[src/rtl/cmat_operand_sequencer.sv]
// rtl/cmat_operand_sequencer.sv - buffers two NxN complex matrices and replays (A[i][k], B[k][j]) operand pairs
module cmat_operand_sequencer #(
  parameter int N = 4,
  parameter int W = 8,
  localparam int CW = (N <= 2) ? 1 : $clog2(N)
) (
  input  logic          clk,
  input  logic          rst,
  input  logic          in_valid,
  output logic          in_ready,
  input  logic [W-1:0]  in_real,
  input  logic [W-1:0]  in_imag,
  output logic          out_valid,
  input  logic          out_ready,
  output logic [W-1:0]  a_real,
  output logic [W-1:0]  a_imag,
  output logic [W-1:0]  b_real,
  output logic [W-1:0]  b_imag,
  output logic          out_first,
  output logic          out_last,
  output logic [CW-1:0] out_row,
  output logic [CW-1:0] out_col,
  output logic          done
);

  localparam int AW = (N * N <= 2) ? 1 : $clog2(N * N);
  localparam logic [CW-1:0] LAST = CW'(N - 1);

  typedef enum logic [1:0] {LOAD_A, LOAD_B, ISSUE} state_t;

  state_t state, state_nxt;

  logic [CW-1:0] r, c;
  logic [CW-1:0] i, j, k;
  logic          in_fire, out_fire;
  logic          load_last, issue_last;

  logic [2*W-1:0] mem_a [N*N];
  logic [2*W-1:0] mem_b [N*N];
  logic [AW-1:0]  wr_addr, a_addr, b_addr;
  logic [2*W-1:0] a_word, b_word;

  assign in_ready   = !rst && (state != ISSUE);
  assign out_valid  = (state == ISSUE);
  assign in_fire    = in_valid && in_ready;
  assign out_fire   = out_valid && out_ready;
  assign load_last  = (r == LAST) && (c == LAST);
  assign issue_last = (i == LAST) && (j == LAST) && (k == LAST);

  always_ff @(posedge clk or posedge rst) begin
    if (rst) begin
      state <= LOAD_A;
    end else begin
      state <= state_nxt;
    end
  end

  always_comb begin
    state_nxt = state;
    case (state)
      LOAD_A:  if (in_fire && load_last) state_nxt = LOAD_B;
      LOAD_B:  if (in_fire && load_last) state_nxt = ISSUE;
      ISSUE:   if (out_fire && issue_last) state_nxt = LOAD_A;
      default: state_nxt = LOAD_A;
    endcase
  end

  // Load and issue counters both wrap to zero, so each phase starts clean.
  always_ff @(posedge clk or posedge rst) begin
    if (rst) begin
      r    <= '0;
      c    <= '0;
      i    <= '0;
      j    <= '0;
      k    <= '0;
      done <= 1'b0;
    end else begin
      done <= out_fire && issue_last;
      if (in_fire) begin
        if (c == LAST) begin
          c <= '0;
          r <= (r == LAST) ? '0 : r + 1'b1;
        end else begin
          c <= c + 1'b1;
        end
      end
      if (out_fire) begin
        if (k == LAST) begin
          k <= '0;
          if (j == LAST) begin
            j <= '0;
            i <= (i == LAST) ? '0 : i + 1'b1;
          end else begin
            j <= j + 1'b1;
          end
        end else begin
          k <= k + 1'b1;
        end
      end
    end
  end

  assign wr_addr = AW'(int'(r) * N + int'(c));
  assign a_addr  = AW'(int'(i) * N + int'(k));
  assign b_addr  = AW'(int'(k) * N + int'(j));

  // Operand storage carries no reset; contents are don't-care until loaded.
  always_ff @(posedge clk) begin
    if (in_fire) begin
      if (state == LOAD_A) begin
        mem_a[wr_addr] <= {in_real, in_imag};
      end else begin
        mem_b[wr_addr] <= {in_real, in_imag};
      end
    end
  end

  assign a_word    = mem_a[a_addr];
  assign b_word    = mem_b[b_addr];
  assign a_real    = a_word[2*W-1:W];
  assign a_imag    = a_word[W-1:0];
  assign b_real    = b_word[2*W-1:W];
  assign b_imag    = b_word[W-1:0];
  assign out_first = out_valid && (k == '0);
  assign out_last  = out_valid && (k == LAST);
  assign out_row   = i;
  assign out_col   = j;

endmodule

[config.mk]
export PLATFORM = ihp-sg13g2
export DESIGN_NAME = cmat_operand_sequencer
export DESIGN_NICKNAME = d
export VERILOG_FILES = /design/src/rtl/cmat_operand_sequencer.sv
export SDC_FILE = /design/constraint.sdc
export NUM_CORES = 1
export LEC_CHECK = 0
export BUFFER_PORTS_ARGS = -buffer_cell sg13g2_buf_1
export CORE_MARGIN = 20
export CORE_UTILIZATION = 56
export DETAILED_ROUTE_END_ITERATION = 16
export GPL_ROUTABILITY_DRIVEN = 0
export MAX_ROUTING_LAYER = Metal4
export PLACE_DENSITY = 0.79
export REMOVE_ABC_BUFFERS = 1
export SYNTH_ARGS = -nofsm -noshare
export SYNTH_HDL_FRONTEND = slang
export SYNTH_SLANG_ARGS = --single-unit
[constraint.sdc]
create_clock -name clk -period 1.5 [get_ports clk]
set_input_delay 0.075 -clock clk [delete_from_list [all_inputs] [get_ports clk]]
set_output_delay 0.075 -clock clk [all_outputs]
set_load 0.01 [all_outputs]
[ihp-sg13g2_excerpts/config.mk]
# Some lines of ihp-sg13g2/config.mk
# A value set with ?= is a default, which the design's own settings replace.
export DONT_USE_CELLS += \
sg13g2_lgcp_1 \
sg13g2_sighold \
sg13g2_slgcp_1 \
sg13g2_dfrbp_2
export CORE_MARGIN ?= 17.5
export PLACE_DENSITY ?= 0.65
export MIN_ROUTING_LAYER    ?= Metal2
export MAX_ROUTING_LAYER    ?= Metal5
[ihp-sg13g2_excerpts/tech.lef]
# Some lines of ihp-sg13g2/lef/sg13g2_tech.lef
LAYER Metal1
  TYPE ROUTING ;
  DIRECTION HORIZONTAL ;
  PITCH 0.42 ;
  WIDTH 0.16 ;
END Metal1
LAYER Metal2
  TYPE ROUTING ;
  DIRECTION VERTICAL ;
  PITCH 0.48 ;
  WIDTH 0.20 ;
END Metal2
LAYER Metal3
  TYPE ROUTING ;
  DIRECTION HORIZONTAL ;
  PITCH 0.42 ;
  WIDTH 0.20 ;
END Metal3
LAYER Metal4
  TYPE ROUTING ;
  DIRECTION VERTICAL ;
  PITCH 0.48 ;
  WIDTH 0.20 ;
END Metal4
LAYER Metal5
  TYPE ROUTING ;
  DIRECTION HORIZONTAL ;
  PITCH 0.42 ;
  WIDTH 0.20 ;
END Metal5
# Some lines of ihp-sg13g2/lef/sg13g2_stdcell.lef
SITE CoreSite
  CLASS CORE ;
  SIZE 0.48 BY 3.78 ;
END CoreSite
[ihp-sg13g2_excerpts/setRC.tcl]
# Some lines of ihp-sg13g2/setRC.tcl
# kohm/um and pF/um, for estimates until the routed wires are extracted.
set_layer_rc -layer Metal2 -resistance 2.53519E-03 -capacitance 1.69121E-04
set_layer_rc -layer Metal3 -resistance 1.54329E-03 -capacitance 1.82832E-04
set_layer_rc -layer Metal4 -resistance 6.31424E-04 -capacitance 1.66454E-04
set_layer_rc -layer Metal5 -resistance 6.84051E-04 -capacitance 8.57431E-05
set_wire_rc -signal -resistance 2.07259E-03 -capacitance 1.73072E-04
set_wire_rc -clock -resistance 2.48603E-03 -capacitance 1.44812E-04
[ihp-sg13g2_excerpts/cells.lib]
/* Excerpt of the cell library that the flow read, with its values unchanged. It holds, for a
   selection of cell families, the type with the most total area after synthesis (run 1). It also
   covers part of the worst setup path after synthesis (run 1). Delay tables are given for some arcs
   of that path, cut to the rows and columns near its slews and loads. Of an arc's conditions, only
   those that set its delay on the path are kept. Everything else is left out. */
/* ihp-sg13g2/lib/sg13g2_stdcell_typ_1p20V_25C.lib */
library (sg13g2_stdcell_typ_1p20V_25C) {
  delay_model : table_lookup;
  capacitive_load_unit (1,pf);
  leakage_power_unit : "1pW";
  time_unit : "1ns";
  voltage_unit : "1V";
  nom_temperature : 25;
  nom_voltage : 1.2;
  operating_conditions (sg13g2_stdcell_typ_1p20V_25C) {
    process : 1;
    temperature : 25;
    voltage : 1.2;
  }
  lu_table_template (TIMING_DELAY_7x7ds1) {
    variable_1 : input_net_transition;
    variable_2 : total_output_net_capacitance;
  }
  cell (sg13g2_buf_8) {
    area : 23.5872;
    cell_leakage_power : 692.69;
    pin (X) {
      direction : "output";
      function : "A";
      timing () {
        related_pin : "A";
        timing_sense : positive_unate;
        timing_type : combinational;
        cell_rise (TIMING_DELAY_7x7ds1) {
          index_1 ("0.0186, 0.0966");
          index_2 ("0.001, 0.1872");
          values ( \
            "0.0558704, 0.128711", \
            "0.0936785, 0.167695" \
          );
        }
      }
    }
    pin (A) {
      direction : "input";
      capacitance : 0.00856578;
      rise_capacitance : 0.00870885;
      fall_capacitance : 0.00842272;
    }
  }
  cell (sg13g2_dfrbpq_1) {
    area : 48.9888;
    cell_leakage_power : 510.516;
    pin (Q) {
      direction : "output";
      function : "IQ";
      timing () {
        related_pin : "CLK";
        timing_sense : non_unate;
        timing_type : rising_edge;
        cell_rise (TIMING_DELAY_7x7ds1) {
          index_1 ("0.0186, 0.0966, 0.174");
          index_2 ("0.001, 0.0234");
          values ( \
            "0.156312, 0.221556", \
            "0.193883, 0.259702", \
            "0.219552, 0.28525" \
          );
        }
      }
    }
    pin (CLK) {
      direction : "input";
      capacitance : 0.00276968;
      rise_capacitance : 0.00296935;
      fall_capacitance : 0.00253673;
    }
    pin (D) {
      direction : "input";
      capacitance : 0.00141962;
      rise_capacitance : 0.00140953;
      fall_capacitance : 0.00142972;
    }
    pin (RESET_B) {
      direction : "input";
      capacitance : 0.00508666;
      rise_capacitance : 0.00509659;
      fall_capacitance : 0.00507838;
    }
    ff (IQ,IQN) {
      clear : "RESET_B'";
      clocked_on : "CLK";
      next_state : "D";
    }
  }
  cell (sg13g2_mux2_1) {
    area : 18.144;
    cell_leakage_power : 246.339;
    pin (X) {
      direction : "output";
      function : "(!S*A0)+(S*A1)";
      timing () {
        related_pin : "S";
        timing_sense : negative_unate;
        timing_type : combinational;
        when : "(A0 * !A1)";
        cell_fall (TIMING_DELAY_7x7ds1) {
          index_1 ("0.0186, 0.0966");
          index_2 ("0.001, 0.0234");
          values ( \
            "0.138607, 0.204684", \
            "0.171992, 0.237997" \
          );
        }
      }
    }
    pin (A0) {
      direction : "input";
      capacitance : 0.00278055;
      rise_capacitance : 0.00282301;
      fall_capacitance : 0.00273808;
    }
    pin (A1) {
      direction : "input";
      capacitance : 0.00288461;
      rise_capacitance : 0.0029269;
      fall_capacitance : 0.00284232;
    }
    pin (S) {
      direction : "input";
      capacitance : 0.00505031;
      rise_capacitance : 0.00509659;
      fall_capacitance : 0.00500403;
    }
  }
  cell (sg13g2_nand2b_1) {
    area : 9.072;
    pin (Y) {
      direction : "output";
      function : "!(!A_N*B)";
      timing () {
        related_pin : "A_N";
        timing_sense : positive_unate;
        timing_type : combinational;
        cell_rise (TIMING_DELAY_7x7ds1) {
          index_1 ("0.0186, 0.0966, 0.174");
          index_2 ("0.001, 0.0234");
          values ( \
            "0.0520899, 0.117563", \
            "0.0854411, 0.151485", \
            "0.106475, 0.173123" \
          );
        }
      }
    }
    pin (A_N) {
      direction : "input";
      capacitance : 0.00224218;
      rise_capacitance : 0.0022721;
      fall_capacitance : 0.00221226;
    }
    pin (B) {
      direction : "input";
      capacitance : 0.00302537;
      rise_capacitance : 0.00314371;
      fall_capacitance : 0.00290704;
    }
  }
  cell (sg13g2_nor4_1) {
    area : 10.8864;
    pin (Y) {
      direction : "output";
      function : "!(A+B+C+D)";
      timing () {
        related_pin : "B";
        timing_sense : negative_unate;
        timing_type : combinational;
        cell_rise (TIMING_DELAY_7x7ds1) {
          index_1 ("0.0186, 0.0966");
          index_2 ("0.001, 0.0234");
          values ( \
            "0.110973, 0.377816", \
            "0.136035, 0.404107" \
          );
        }
      }
    }
    pin (A) {
      direction : "input";
      capacitance : 0.00298675;
      rise_capacitance : 0.0029524;
      fall_capacitance : 0.00302109;
    }
    pin (B) {
      direction : "input";
      capacitance : 0.003003;
      rise_capacitance : 0.00299387;
      fall_capacitance : 0.00301212;
    }
    pin (C) {
      direction : "input";
      capacitance : 0.00297233;
      rise_capacitance : 0.00298617;
      fall_capacitance : 0.00295848;
    }
    pin (D) {
      direction : "input";
      capacitance : 0.00283259;
      rise_capacitance : 0.00292446;
      fall_capacitance : 0.00274073;
    }
  }
}
== Use of the excerpt's cells after synthesis (run 1) ==
{| class="wikitable"
|+ Cells by type
! cell !! count !! area (µm²)
|-
| dfrbpq_1 || 525 || 25719.1
|-
| mux2_1 || 496 || 8999.4
|-
| buf_8 || 39 || 919.9
|-
| nand2b_1 || 7 || 63.5
|-
| nor4_1 || 1 || 10.9
|-
| other types (30) || 491 || 8764.8
|-
| total || 1559 || 44477.6
|}

== Worst setup path after synthesis (run 1), arc by arc ==
Ideal clock, no wire load.

* Kind: reg2reg
* Clock arrival at the launching flip-flop: 0.0000 ns

{| class="wikitable"
|+ Arc by arc
! cell !! arc !! edges !! input slew (ns) !! load (pF) !! cell delay (ns)
|-
| dfrbpq_1 || CLK to Q || rise to rise || 0.0000 || 0.0173 || 0.1948
|-
| buf_16 || A to X || rise to rise || 0.0798 || 0.0340 || 0.0921
|-
| nand2b_1 || A_N to Y || rise to rise || 0.0252 || 0.0087 || 0.0775
|-
| buf_8 || A to X || rise to rise || 0.0502 || 0.0381 || 0.0858
|-
| nand2_2 || A to Y || rise to fall || 0.0336 || 0.0081 || 0.0480
|-
| nor4_1 || B to Y || fall to rise || 0.0390 || 0.0027 || 0.1374
|-
| buf_2 || A to X || rise to rise || 0.1102 || 0.0393 || 0.1575
|-
| buf_8 || A to X || rise to rise || 0.0907 || 0.0510 || 0.1106
|-
| mux2_1 || S to X || rise to fall || 0.0413 || 0.0014 || 0.1496
|}

* Data arrival time: 1.0533 ns
* Data required time: 1.3777 ns
* Slack: 0.3244 ns

==> impl_metrics.json, run 1 <==
{
  "outcome": "complete, but fails checks",
  "violations": "max-fanout violations, negative setup slack",
  "whs_endpoint": "mem_b[3][8]",
  "dr.pass1.iters": 4,
  "slew_violations": 0,
  "via_per_inst": 6.13,
  "area_delta_synth_final_pct": 22.4,
  "reg2reg_slack_ps": 80,
  "worstPathCellList": "buf_8 > buf_16 > mux4_1 > a22oi_1 > nand2_1 > buf_2",
  "port-buffer-count": 60,
  "die-area_um2": 104000,
  "clockBufferDepth": 3,
  "dp_cells": 2198,
  "finalSetupViolations": 2,
  "routedWlPerCell_um": 35.1,
  "antenna_found_initial": 0,
  "numCtsBuffers": 83,
  "rsz0062_at_grt": "yes",
  "reg2reg_to": "mem_b[15][4]",
  "path_buf_inv": 3,
  "min_from": "in_real[0]",
  "critPathMaxStageDelay_ps": 250,
  "gr-total-overflow": 0,
  "fin_setup_tns_ps": -39.7,
  "max_freq_ghz": 0.656,
  "fin_crit_sh": 1.02,
  "crit_path_end_kind": "primary output",
  "tightest_slew_ps": 407,
  "fp.dieH_um": 322,
  "hold_viol_final": 0,
  "core_um2": 77600,
  "nets": 2335,
  "num_antenna_cells": 0,
  "synth_top_area_cell": "dfrbpq_1",
  "taps": 0,
  "cts.htree.levels": 4,
  "boundaryPins": 61,
  "wl_metal2_mm": 45.0,
  "clock_skew_ps": 10.2,
  "slew_headroom": 0.838,
  "muxShareOfSynthArea": 0.319,
  "total_leakage_power_nw": 1940,
  "ys_types": 35,
  "num_vias": 14300,
  "drt_iter0_markers": 633,
  "drive_gt1_frac": 0.138,
  "synthCells": 1559,
  "mostFrequentLayoutCells": "dfrbpq_1 (521), tiehi (512), mux2_1 (496)",
  "stdcell_count": 2328,
  "synth-simple-area-share": 0.0238,
  "synth_top_area_share": 0.578,
  "cts_tree": "built",
  "clkLatencyLatePin_ps": 330,
  "placed_cell_area_um2": 48600,
  "cpLargestDelayFamily": "buffers and inverters",
  "ir_drop_uv": 18400,
  "power_density_nw_per_um2": 955,
  "cts.sinks": 525,
  "fillers": 2937,
  "cpMaxStageDelayCell": "a22oi_1",
  "mostFrequentLayoutCell": "dfrbpq_1",
  "cap_viol_max_count": 0,
  "final_area_um2": 54400,
  "synth_compound_area_frac": 0.0161,
  "grt_util_all_layers": 0.141,
  "drv_fanout": 1,
  "grt_pass1_wl_mm": 122,
  "die_w_um": 322,
  "rr_startpoint": "c[0]",
  "ys_ff_latch": 525,
  "grt_pass1_vias": 15700,
  "remaining_drc_errors": 0,
  "hold_path.class": "primary input to flop",
  "synth.avg_cell_area_um2": 28.5,
  "wirelength_mm": 81.7,
  "arrival_ps": 1450,
  "setup.worst_path.start_class": "flop",
  "num_rows": 73,
  "setup_ws_ps": -24.7,
  "synth_xor_area_frac": 0.00326,
  "mappedNetlistArea_um2": 44500,
  "antenna_left": 0,
  "dp_hpwl_mm": 58.4,
  "worstRegToRegCells": 6,
  "cts-root-buf": "buf_16",
  "grt_start_max_net_pins": 17,
  "dr_wl_metal4_mm": 1.32,
  "p_total_w": 0.0520,
  "synth_comb_area_leader": "multiplexers",
  "ys_seq_area_frac": 0.578,
  "path_class": "flop to primary output",
  "synthTopCellsByArea": "dfrbpq_1 (58%), mux2_1 (20%), mux4_1 (11%), buf_8 (2.1%), a22oi_1 (1.6%)",
  "clk_pin_slew_ps": 20,
  "whs_path_depth": 2,
  "wl_metal3_mm": 35.4,
  "start_util": 0.573,
  "fin_crit_ps": 1520,
  "synth_warnings": 1,
  "required_ps": 1420,
  "cp_max_fo": 8
}
## metrics by stage
step / setup WS, ps / hold slack (ps) / utilization
detailed placement: 54.5 / 304 / 0.626
finish: -24.7 / 55.2 / 0.701
global route: -158 / 3.20 / 0.701
floorplan: -1640 / 188 / -
global placement: 104 / 303 / 0.626
CTS: -68.3 / 3.76 / 0.696
## metal layers
layer | up-vias | share of wire | GRT usage
Metal5 | - | 0 | -
Metal4 | 0 | 0.016 | 0.000661
Metal3 | 195 | 0.43 | 0.161
Metal2 | 6805 | 0.55 | 0.258
Metal1 | 7280 | - | -
## how the worst max path moves through the flow
stage	from	end	slack [ps]	cells past startpoint
after floorplan	k[1]	b_real[6]	-1640	3
after global placement	in_valid	mem_b[1][12]	100	6
after detailed placement	rst	mem_a[0][5]	50	7
after CTS	out_col[0]	b_real[6]	-70	7
after global routing	out_col[0]	b_real[1]	-160	6
final	out_col[0]	b_real[1]	-20	6
## Yosys cell counts (all sizes together)
library cell  count
nand2            52
and2              4
nor4              6
xor2              2
mux4            128
nor2             20
tiehi             1
nand4             2
and4              2
or2               2
nor2b             8
nand3             6
dfrbpq          525
nand2b            8
inv               5
a21o              1
mux2            512
a22oi            64
o21ai             1
buf             195
nor3              7
xnor2             8
## power breakdown
group	total [W]	switching, W	internal (W)
sequential	0.0261	0.00154	0.0245
combinational	0.0121	0.00422	0.00788
clock	0.0138	0.00437	0.00942
## state kept, by name, summed over array words and instances (netlist names), 2 cells and up
signal	cells
c	2
k	2
mem_a	256
mem_b	256
out_col	2
out_row	2
r	2
state	2
## layout make-up
cell class | instances | area [um2] | share of cell area
Inverter | 5 | 41.7 | 0.000767
Timing Repair Buffer | 355 | 4350 | 0.0799
Multi-Input combinational cell | 833 | 16200 | 0.297
Tie cell | 512 | 3720 | 0.0683
Clock buffer | 98 | 4420 | 0.0813
Sequential cell | 525 | 25700 | 0.473
## cells by family (layout without fill, tap and decap cells)
logic type,count (synthesis),after routing
AOI/OAI and AO/OA,66,66
xor gates and xnor gates,10,10
buffers and inverters,200,458
DFF,525,525
muxes,640,640
other,1,512
and+or+nand+nor,117,117
## repair_timing
item | in CTS | in global routing
endpoints found under the hold margin | 12 | 0
gates resized for setup | 126 | 34
setup buffers | 13 | 17
pin swaps | 50 | 35
setup endpoints to repair | 32 | 104
hold buffers | 3 | 0
Power figures use the tool's default switching activity.
==> run 2, diff against run 1 <==
--- a/config.mk
+++ b/config.mk
@@ -8,6 +8,7 @@
 export BUFFER_PORTS_ARGS = -buffer_cell sg13g2_buf_1
 export CORE_MARGIN = 20
 export CORE_UTILIZATION = 56
+export CTS_BUF_LIST = sg13g2_buf_16
 export DETAILED_ROUTE_END_ITERATION = 16
 export GPL_ROUTABILITY_DRIVEN = 0
 export MAX_ROUTING_LAYER = Metal4
==> run 2 against run 1 <==
The flow still finishes with violations (max-fanout violations, negative setup slack). Critical path type unchanged. First-iteration DRC count rose by 8.1%. Critical path depth did not move. Non-clock buffer count did not move. Global-route usage barely moved. Clock skew barely moved. Sequential share of layout area barely moved. Design area barely moved. Largest power group unchanged. Setup slack improved by 12 ps. Clock power barely moved.
==> impl_metrics.json, run 2 (same netlist as run 1, synthesis figures left out) <==
{
  "outcome": "complete, but fails checks",
  "violations": "max-fanout violations, negative setup slack",
  "grt_start_max_net_pins": 17,
  "critPathMaxStageDelay_ps": 280,
  "tightest_slew_ps": 412,
  "crit_path_end_kind": "primary output",
  "power_density_nw_per_um2": 954,
  "die_w_um": 322,
  "setup_ws_ps": -12.8,
  "min_from": "in_real[0]",
  "path_class": "flop to primary output",
  "setup.worst_path.start_class": "flop",
  "start_util": 0.573,
  "max_freq_ghz": 0.661,
  "gr-total-overflow": 0,
  "grt_util_all_layers": 0.141,
  "clk_pin_slew_ps": 30,
  "rr_startpoint": "c[0]",
  "hold_viol_final": 0,
  "cpMaxStageDelayCell": "dfrbpq_2",
  "port-buffer-count": 60,
  "nets": 2335,
  "clockBufferDepth": 3,
  "hold_path.class": "primary input to flop",
  "p_total_w": 0.0519,
  "taps": 0,
  "dpl_worst_slack_ps": 54.5,
  "worstPathCellList": "buf_16 > buf_1 > mux4_1 > a22oi_1 > nand2_2 > buf_2",
  "fillers": 2942,
  "fp.dieH_um": 322,
  "total_leakage_power_nw": 1940,
  "routedWlPerCell_um": 35.1,
  "grt_pass1_vias": 15700,
  "reg_top3": "mem_a x256, mem_b x256",
  "clock_skew_ps": 9.96,
  "area_delta_synth_final_pct": 22.3,
  "drv_fanout": 1,
  "antenna_found_initial": 0,
  "mostFrequentLayoutCells": "dfrbpq_1 (521), tiehi (512), mux2_1 (496)",
  "finalSetupViolations": 3,
  "drt_iter0_markers": 684,
  "wirelength_mm": 81.6,
  "cts-root-buf": "buf_16",
  "holdWs_ps": 55.1,
  "clkLatencyLatePin_ps": 330,
  "num_antenna_cells": 0,
  "fin_crit_sh": 1.01,
  "antenna_left": 0,
  "dr.pass1.iters": 5,
  "fin_crit_ps": 1510,
  "cts.sinks": 525,
  "core_um2": 77600,
  "cts.htree.levels": 4,
  "die-area_um2": 104000,
  "slew_violations": 0,
  "reg2reg_slack_ps": 90,
  "cp_max_fo": 8,
  "ir_drop_uv": 18400,
  "whs_path_depth": 2,
  "reg2reg_to": "mem_b[2][0]",
  "cts_tree": "built",
  "num_rows": 73,
  "fin_setup_tns_ps": -21.5,
  "worstRegToRegCells": 5,
  "num_vias": 14300,
  "grt_pass1_wl_mm": 122,
  "numCtsBuffers": 83,
  "arrival_ps": 1440,
  "cap_viol_max_count": 0,
  "mostFrequentLayoutCell": "dfrbpq_1",
  "boundaryPins": 61,
  "remaining_drc_errors": 0,
  "dp_hpwl_mm": 58.4,
  "required_ps": 1420,
  "slew_headroom": 0.836,
  "drive_gt1_frac": 0.138,
  "via_per_inst": 6.13,
  "rsz0062_at_grt": "yes",
  "whs_endpoint": "mem_b[3][8]"
}
[run 2: final cells by class]
cell class,count,area [um2],share of cell area
multi-input combinational,833,16200,0.297
sequential,525,25700,0.473
timing repair buffer,355,4350,0.0799
tie,512,3720,0.0683
clock buffer,97,4400,0.0809
clock inverter,1,10.9,0.000200
inverter,5,41.7,0.000767
[run 2: through the flow]
step           cells  area (um2)   util
2_1_floorplan   1875       45600      -
3_3_place_gp    2198       48600  0.626
3_5_place_dp    2198       48600  0.626
4_1_cts         2312       54000  0.696
5_1_grt         2328       54400  0.701
6_report        2328       54400  0.701
[run 2: worst max path at each step]
stage,start,end,slack (ps),cells past startpoint
3_3_place_gp,in_valid,mem_b[1][12],100,6
6_report,k[1],a_real[6],-10,6
4_1_cts,out_col[0],b_real[6],-70,7
3_5_place_dp,rst,mem_a[0][5],50,7
5_1_grt,out_col[0],b_real[1],-160,6
2_1_floorplan,k[1],b_real[6],-1640,3
[run 2: worst max-delay path, delay by kind of cell (launching register included)]
family                 cells  cell delay (ps)
AOI/OAI and AO/OA          1              170
buffers and inverters      3              330
DFF                        1              280
muxes                      1              220
and+or+nand+nor            1              110
[run 2: routing by layer]
metal / wire (um) / GRT usage / vias to the layer above
Metal5: 0 / - / -
Metal4: 1620 / 0.000661 / 0
Metal3: 35400 / 0.161 / 220
Metal2: 44600 / 0.258 / 6775
Metal1: - / - / 7281
[run 2: power breakdown]
| group | internal (W) | switching (W) | total, W |
|---|---|---|---|
| combinational | 0.00788 | 0.00421 | 0.0121 |
| sequential | 0.0245 | 0.00154 | 0.0261 |
| clock | 0.00938 | 0.00437 | 0.0138 |
| total | 0.0418 | 0.0101 | 0.0519 |
[run 2: what timing repair did]
item                                   CTS  global route
pin swaps                               50            35
endpoints found under the hold margin   12             0
hold buffers                             3             0
setup buffers                           13            17
resized for setup                      126            34
setup endpoints to repair               32           104
==> run 3, diff against run 2 <==
==> constraint.sdc (replaced) <==
create_clock -name clk -period 1.9 [get_ports clk]
set_input_delay 0.095 -clock clk [delete_from_list [all_inputs] [get_ports clk]]
set_output_delay 0.095 -clock clk [all_outputs]
set_load 0.01 [all_outputs]
==> run 3 against run 2 <==
The flow finishes with violations (max-fanout violations). Design area fell by 3.6%. Combinational power shrank 33%. Register-to-register slack gained 170 ps. Critical endpoint unchanged. Largest power group unchanged.
==> impl_metrics.json, run 3 (same netlist as run 1, synthesis figures left out) <==
{
  "drv_fanout": 1,
  "die-area_um2": 104000,
  "power_density_nw_per_um2": 753,
  "dp_hpwl_mm": 57.4,
  "reg2reg_to": "mem_b[6][6]",
  "setup_ws_ps": 155,
  "cpLargestDelayFamily": "buffers and inverters",
  "critPathMaxStageDelay_ps": 310,
  "hold_viol_final": 0,
  "cts_tree": "built",
  "dpl_worst_slack_ps": 257,
  "routedWlPerCell_um": 34.4,
  "cap_viol_max_count": 0,
  "antenna_left": 0,
  "antenna_found_initial": 1,
  "fin_crit_sh": 0.919,
  "grt_pass1_vias": 15500,
  "violations": "max-fanout violations",
  "num_rows": 73,
  "path_buf_inv": 3,
  "cpMostUsedCell": "buf_1",
  "die_w_um": 322,
  "reg_top3": "mem_a x256, mem_b x256",
  "max_freq_ghz": 0.573,
  "core_um2": 77600,
  "clockBufferDepth": 3,
  "mostFrequentLayoutCell": "dfrbpq_1",
  "reg2reg_slack_ps": 260,
  "drt_iter0_markers": 759,
  "fp.dieH_um": 322,
  "power.switching_w": 0.00762,
  "taps": 0,
  "clock_skew_ps": 5.71,
  "p_comb_frac": 0.206,
  "clkLatencyLatePin_ps": 320,
  "ir_drop_uv": 13400,
  "rr_startpoint": "c[0]",
  "via_per_inst": 6.15,
  "numCtsBuffers": 83,
  "crit_path_end_kind": "primary output",
  "start_util": 0.573,
  "tightest_slew_ps": 483,
  "grt_start_max_net_pins": 17,
  "cp.depth": 6,
  "fillers": 3192,
  "path_class": "flop to primary output",
  "intPower_w": 0.0319,
  "worstRegToRegCells": 5,
  "drive_gt1_frac": 0.0896,
  "seqPwrFrac": 0.520,
  "cts.sinks": 525,
  "dr.pass1.iters": 4,
  "grt_pass1_wl_mm": 119,
  "required_ps": 1800,
  "wirelength_mm": 78.0,
  "slew_violations": 0,
  "grt_util_all_layers": 0.136,
  "outcome": "complete, but fails checks",
  "boundaryPins": 61,
  "clkPwrFrac": 0.274,
  "mostFrequentLayoutCells": "dfrbpq_1 (522), tiehi (512), mux2_1 (496)",
  "cp_max_fo": 7,
  "cts.htree.levels": 4,
  "remaining_drc_errors": 0,
  "gr-total-overflow": 0,
  "num_vias": 13900,
  "setup.worst_path.start_class": "flop",
  "num_antenna_cells": 0,
  "port-buffer-count": 60,
  "critPathCapture": "a_real[6]",
  "arrival_ps": 1650,
  "cpMaxStageDelayCell": "mux4_1",
  "total_leakage_power_nw": 1980,
  "crit_start": "k[1]",
  "hold_path.class": "primary input to flop",
  "cts-root-buf": "buf_16",
  "switching_share": 0.193,
  "worstPathCellList": "buf_4 > buf_1 > mux4_1 > a22oi_1 > nand2_1 > buf_1",
  "cts_setup_buffers": 0,
  "clk_pin_slew_ps": 20,
  "fin_setup_tns_ps": 0,
  "nets": 2272,
  "finalSetupViolations": 0,
  "rsz0062_at_grt": "no",
  "area_delta_synth_final_pct": 17.9,
  "slew_headroom": 0.807,
  "fin_crit_ps": 1750
}
run 3: cell count changes in the layout (fill, tap and decap cells not counted), sizes merged:
cell	change
buf	-63
run 3: power by group through the flow:
stage | logic (W) | clock network (W) | registers, W
floorplan | 0.00661 | 0 | 0.0208
global route | 0.00865 | 0.0112 | 0.0208
detailed placement | 0.00801 | 0 | 0.0206
finish | 0.00812 | 0.0108 | 0.0205
CTS | 0.00813 | 0.0109 | 0.0205
global placement | 0.00790 | 0 | 0.0205
run 3: layer usage:
| metal | vias to the layer above | routed length [um] | global-route usage |
|---|---|---|---|
| Metal5 | - | 0 | - |
| Metal4 | 0 | 1480 | 0.000909 |
| Metal2 | 6594 | 41800 | 0.245 |
| Metal3 | 204 | 34700 | 0.158 |
| Metal1 | 7141 | - | - |
run 3: worst reg2reg max path, stage by stage (launching register included):
cell and delay, ps:
dfrbpq_1 220, buf_1 190, nand2b_1 210, nor2_1 430
buf_2 280, mux2_1 200
run 3: layout make-up:
| type | count | area (um2) | share of cell area |
|---|---|---|---|
| inverters | 5 | 41.7 | 0.000796 |
| multi-input cells | 833 | 16100 | 0.308 |
| tie cells | 512 | 3720 | 0.0709 |
| clock inverters | 1 | 10.9 | 0.000208 |
| repair buffers | 292 | 2410 | 0.0459 |
| clock buffers | 97 | 4400 | 0.0839 |
| flip-flops and latches | 525 | 25700 | 0.491 |
run 3: what timing repair did:
action | CTS | global route
resized for setup | 7 | 14
endpoints found under the setup margin | 13 | 22
endpoints found under the hold margin | 10 | 0
hold buffers | 3 | 0
run 3: how the worst min path moves through the flow:
stage,from,end,slack (ps),depth (start not counted)
floorplan,out_ready,k[1],220,2
global route,in_real[0],mem_a[7][8],30,2
CTS,in_real[0],mem_a[7][8],8,2
finish,in_real[1],mem_a[1][9],50,2
global placement,mem_b[1][0],mem_b[1][0],310,1
detailed placement,mem_a[0][12],mem_a[0][12],310,1
run 3: per-stage QoR:
stage / hold WS, ps / power, W / cells / instance area, um2 / util
after floorplan: 218 / 0.0275 / 1875 / 45600 / -
after global placement: 308 / 0.0284 / 2164 / 47900 / 0.617
after detailed placement: 309 / 0.0287 / 2164 / 47900 / 0.617
after CTS: 8.01 / 0.0395 / 2265 / 52400 / 0.675
after global routing: 28.3 / 0.0407 / 2265 / 52400 / 0.676
final: 49.8 / 0.0395 / 2265 / 52400 / 0.676
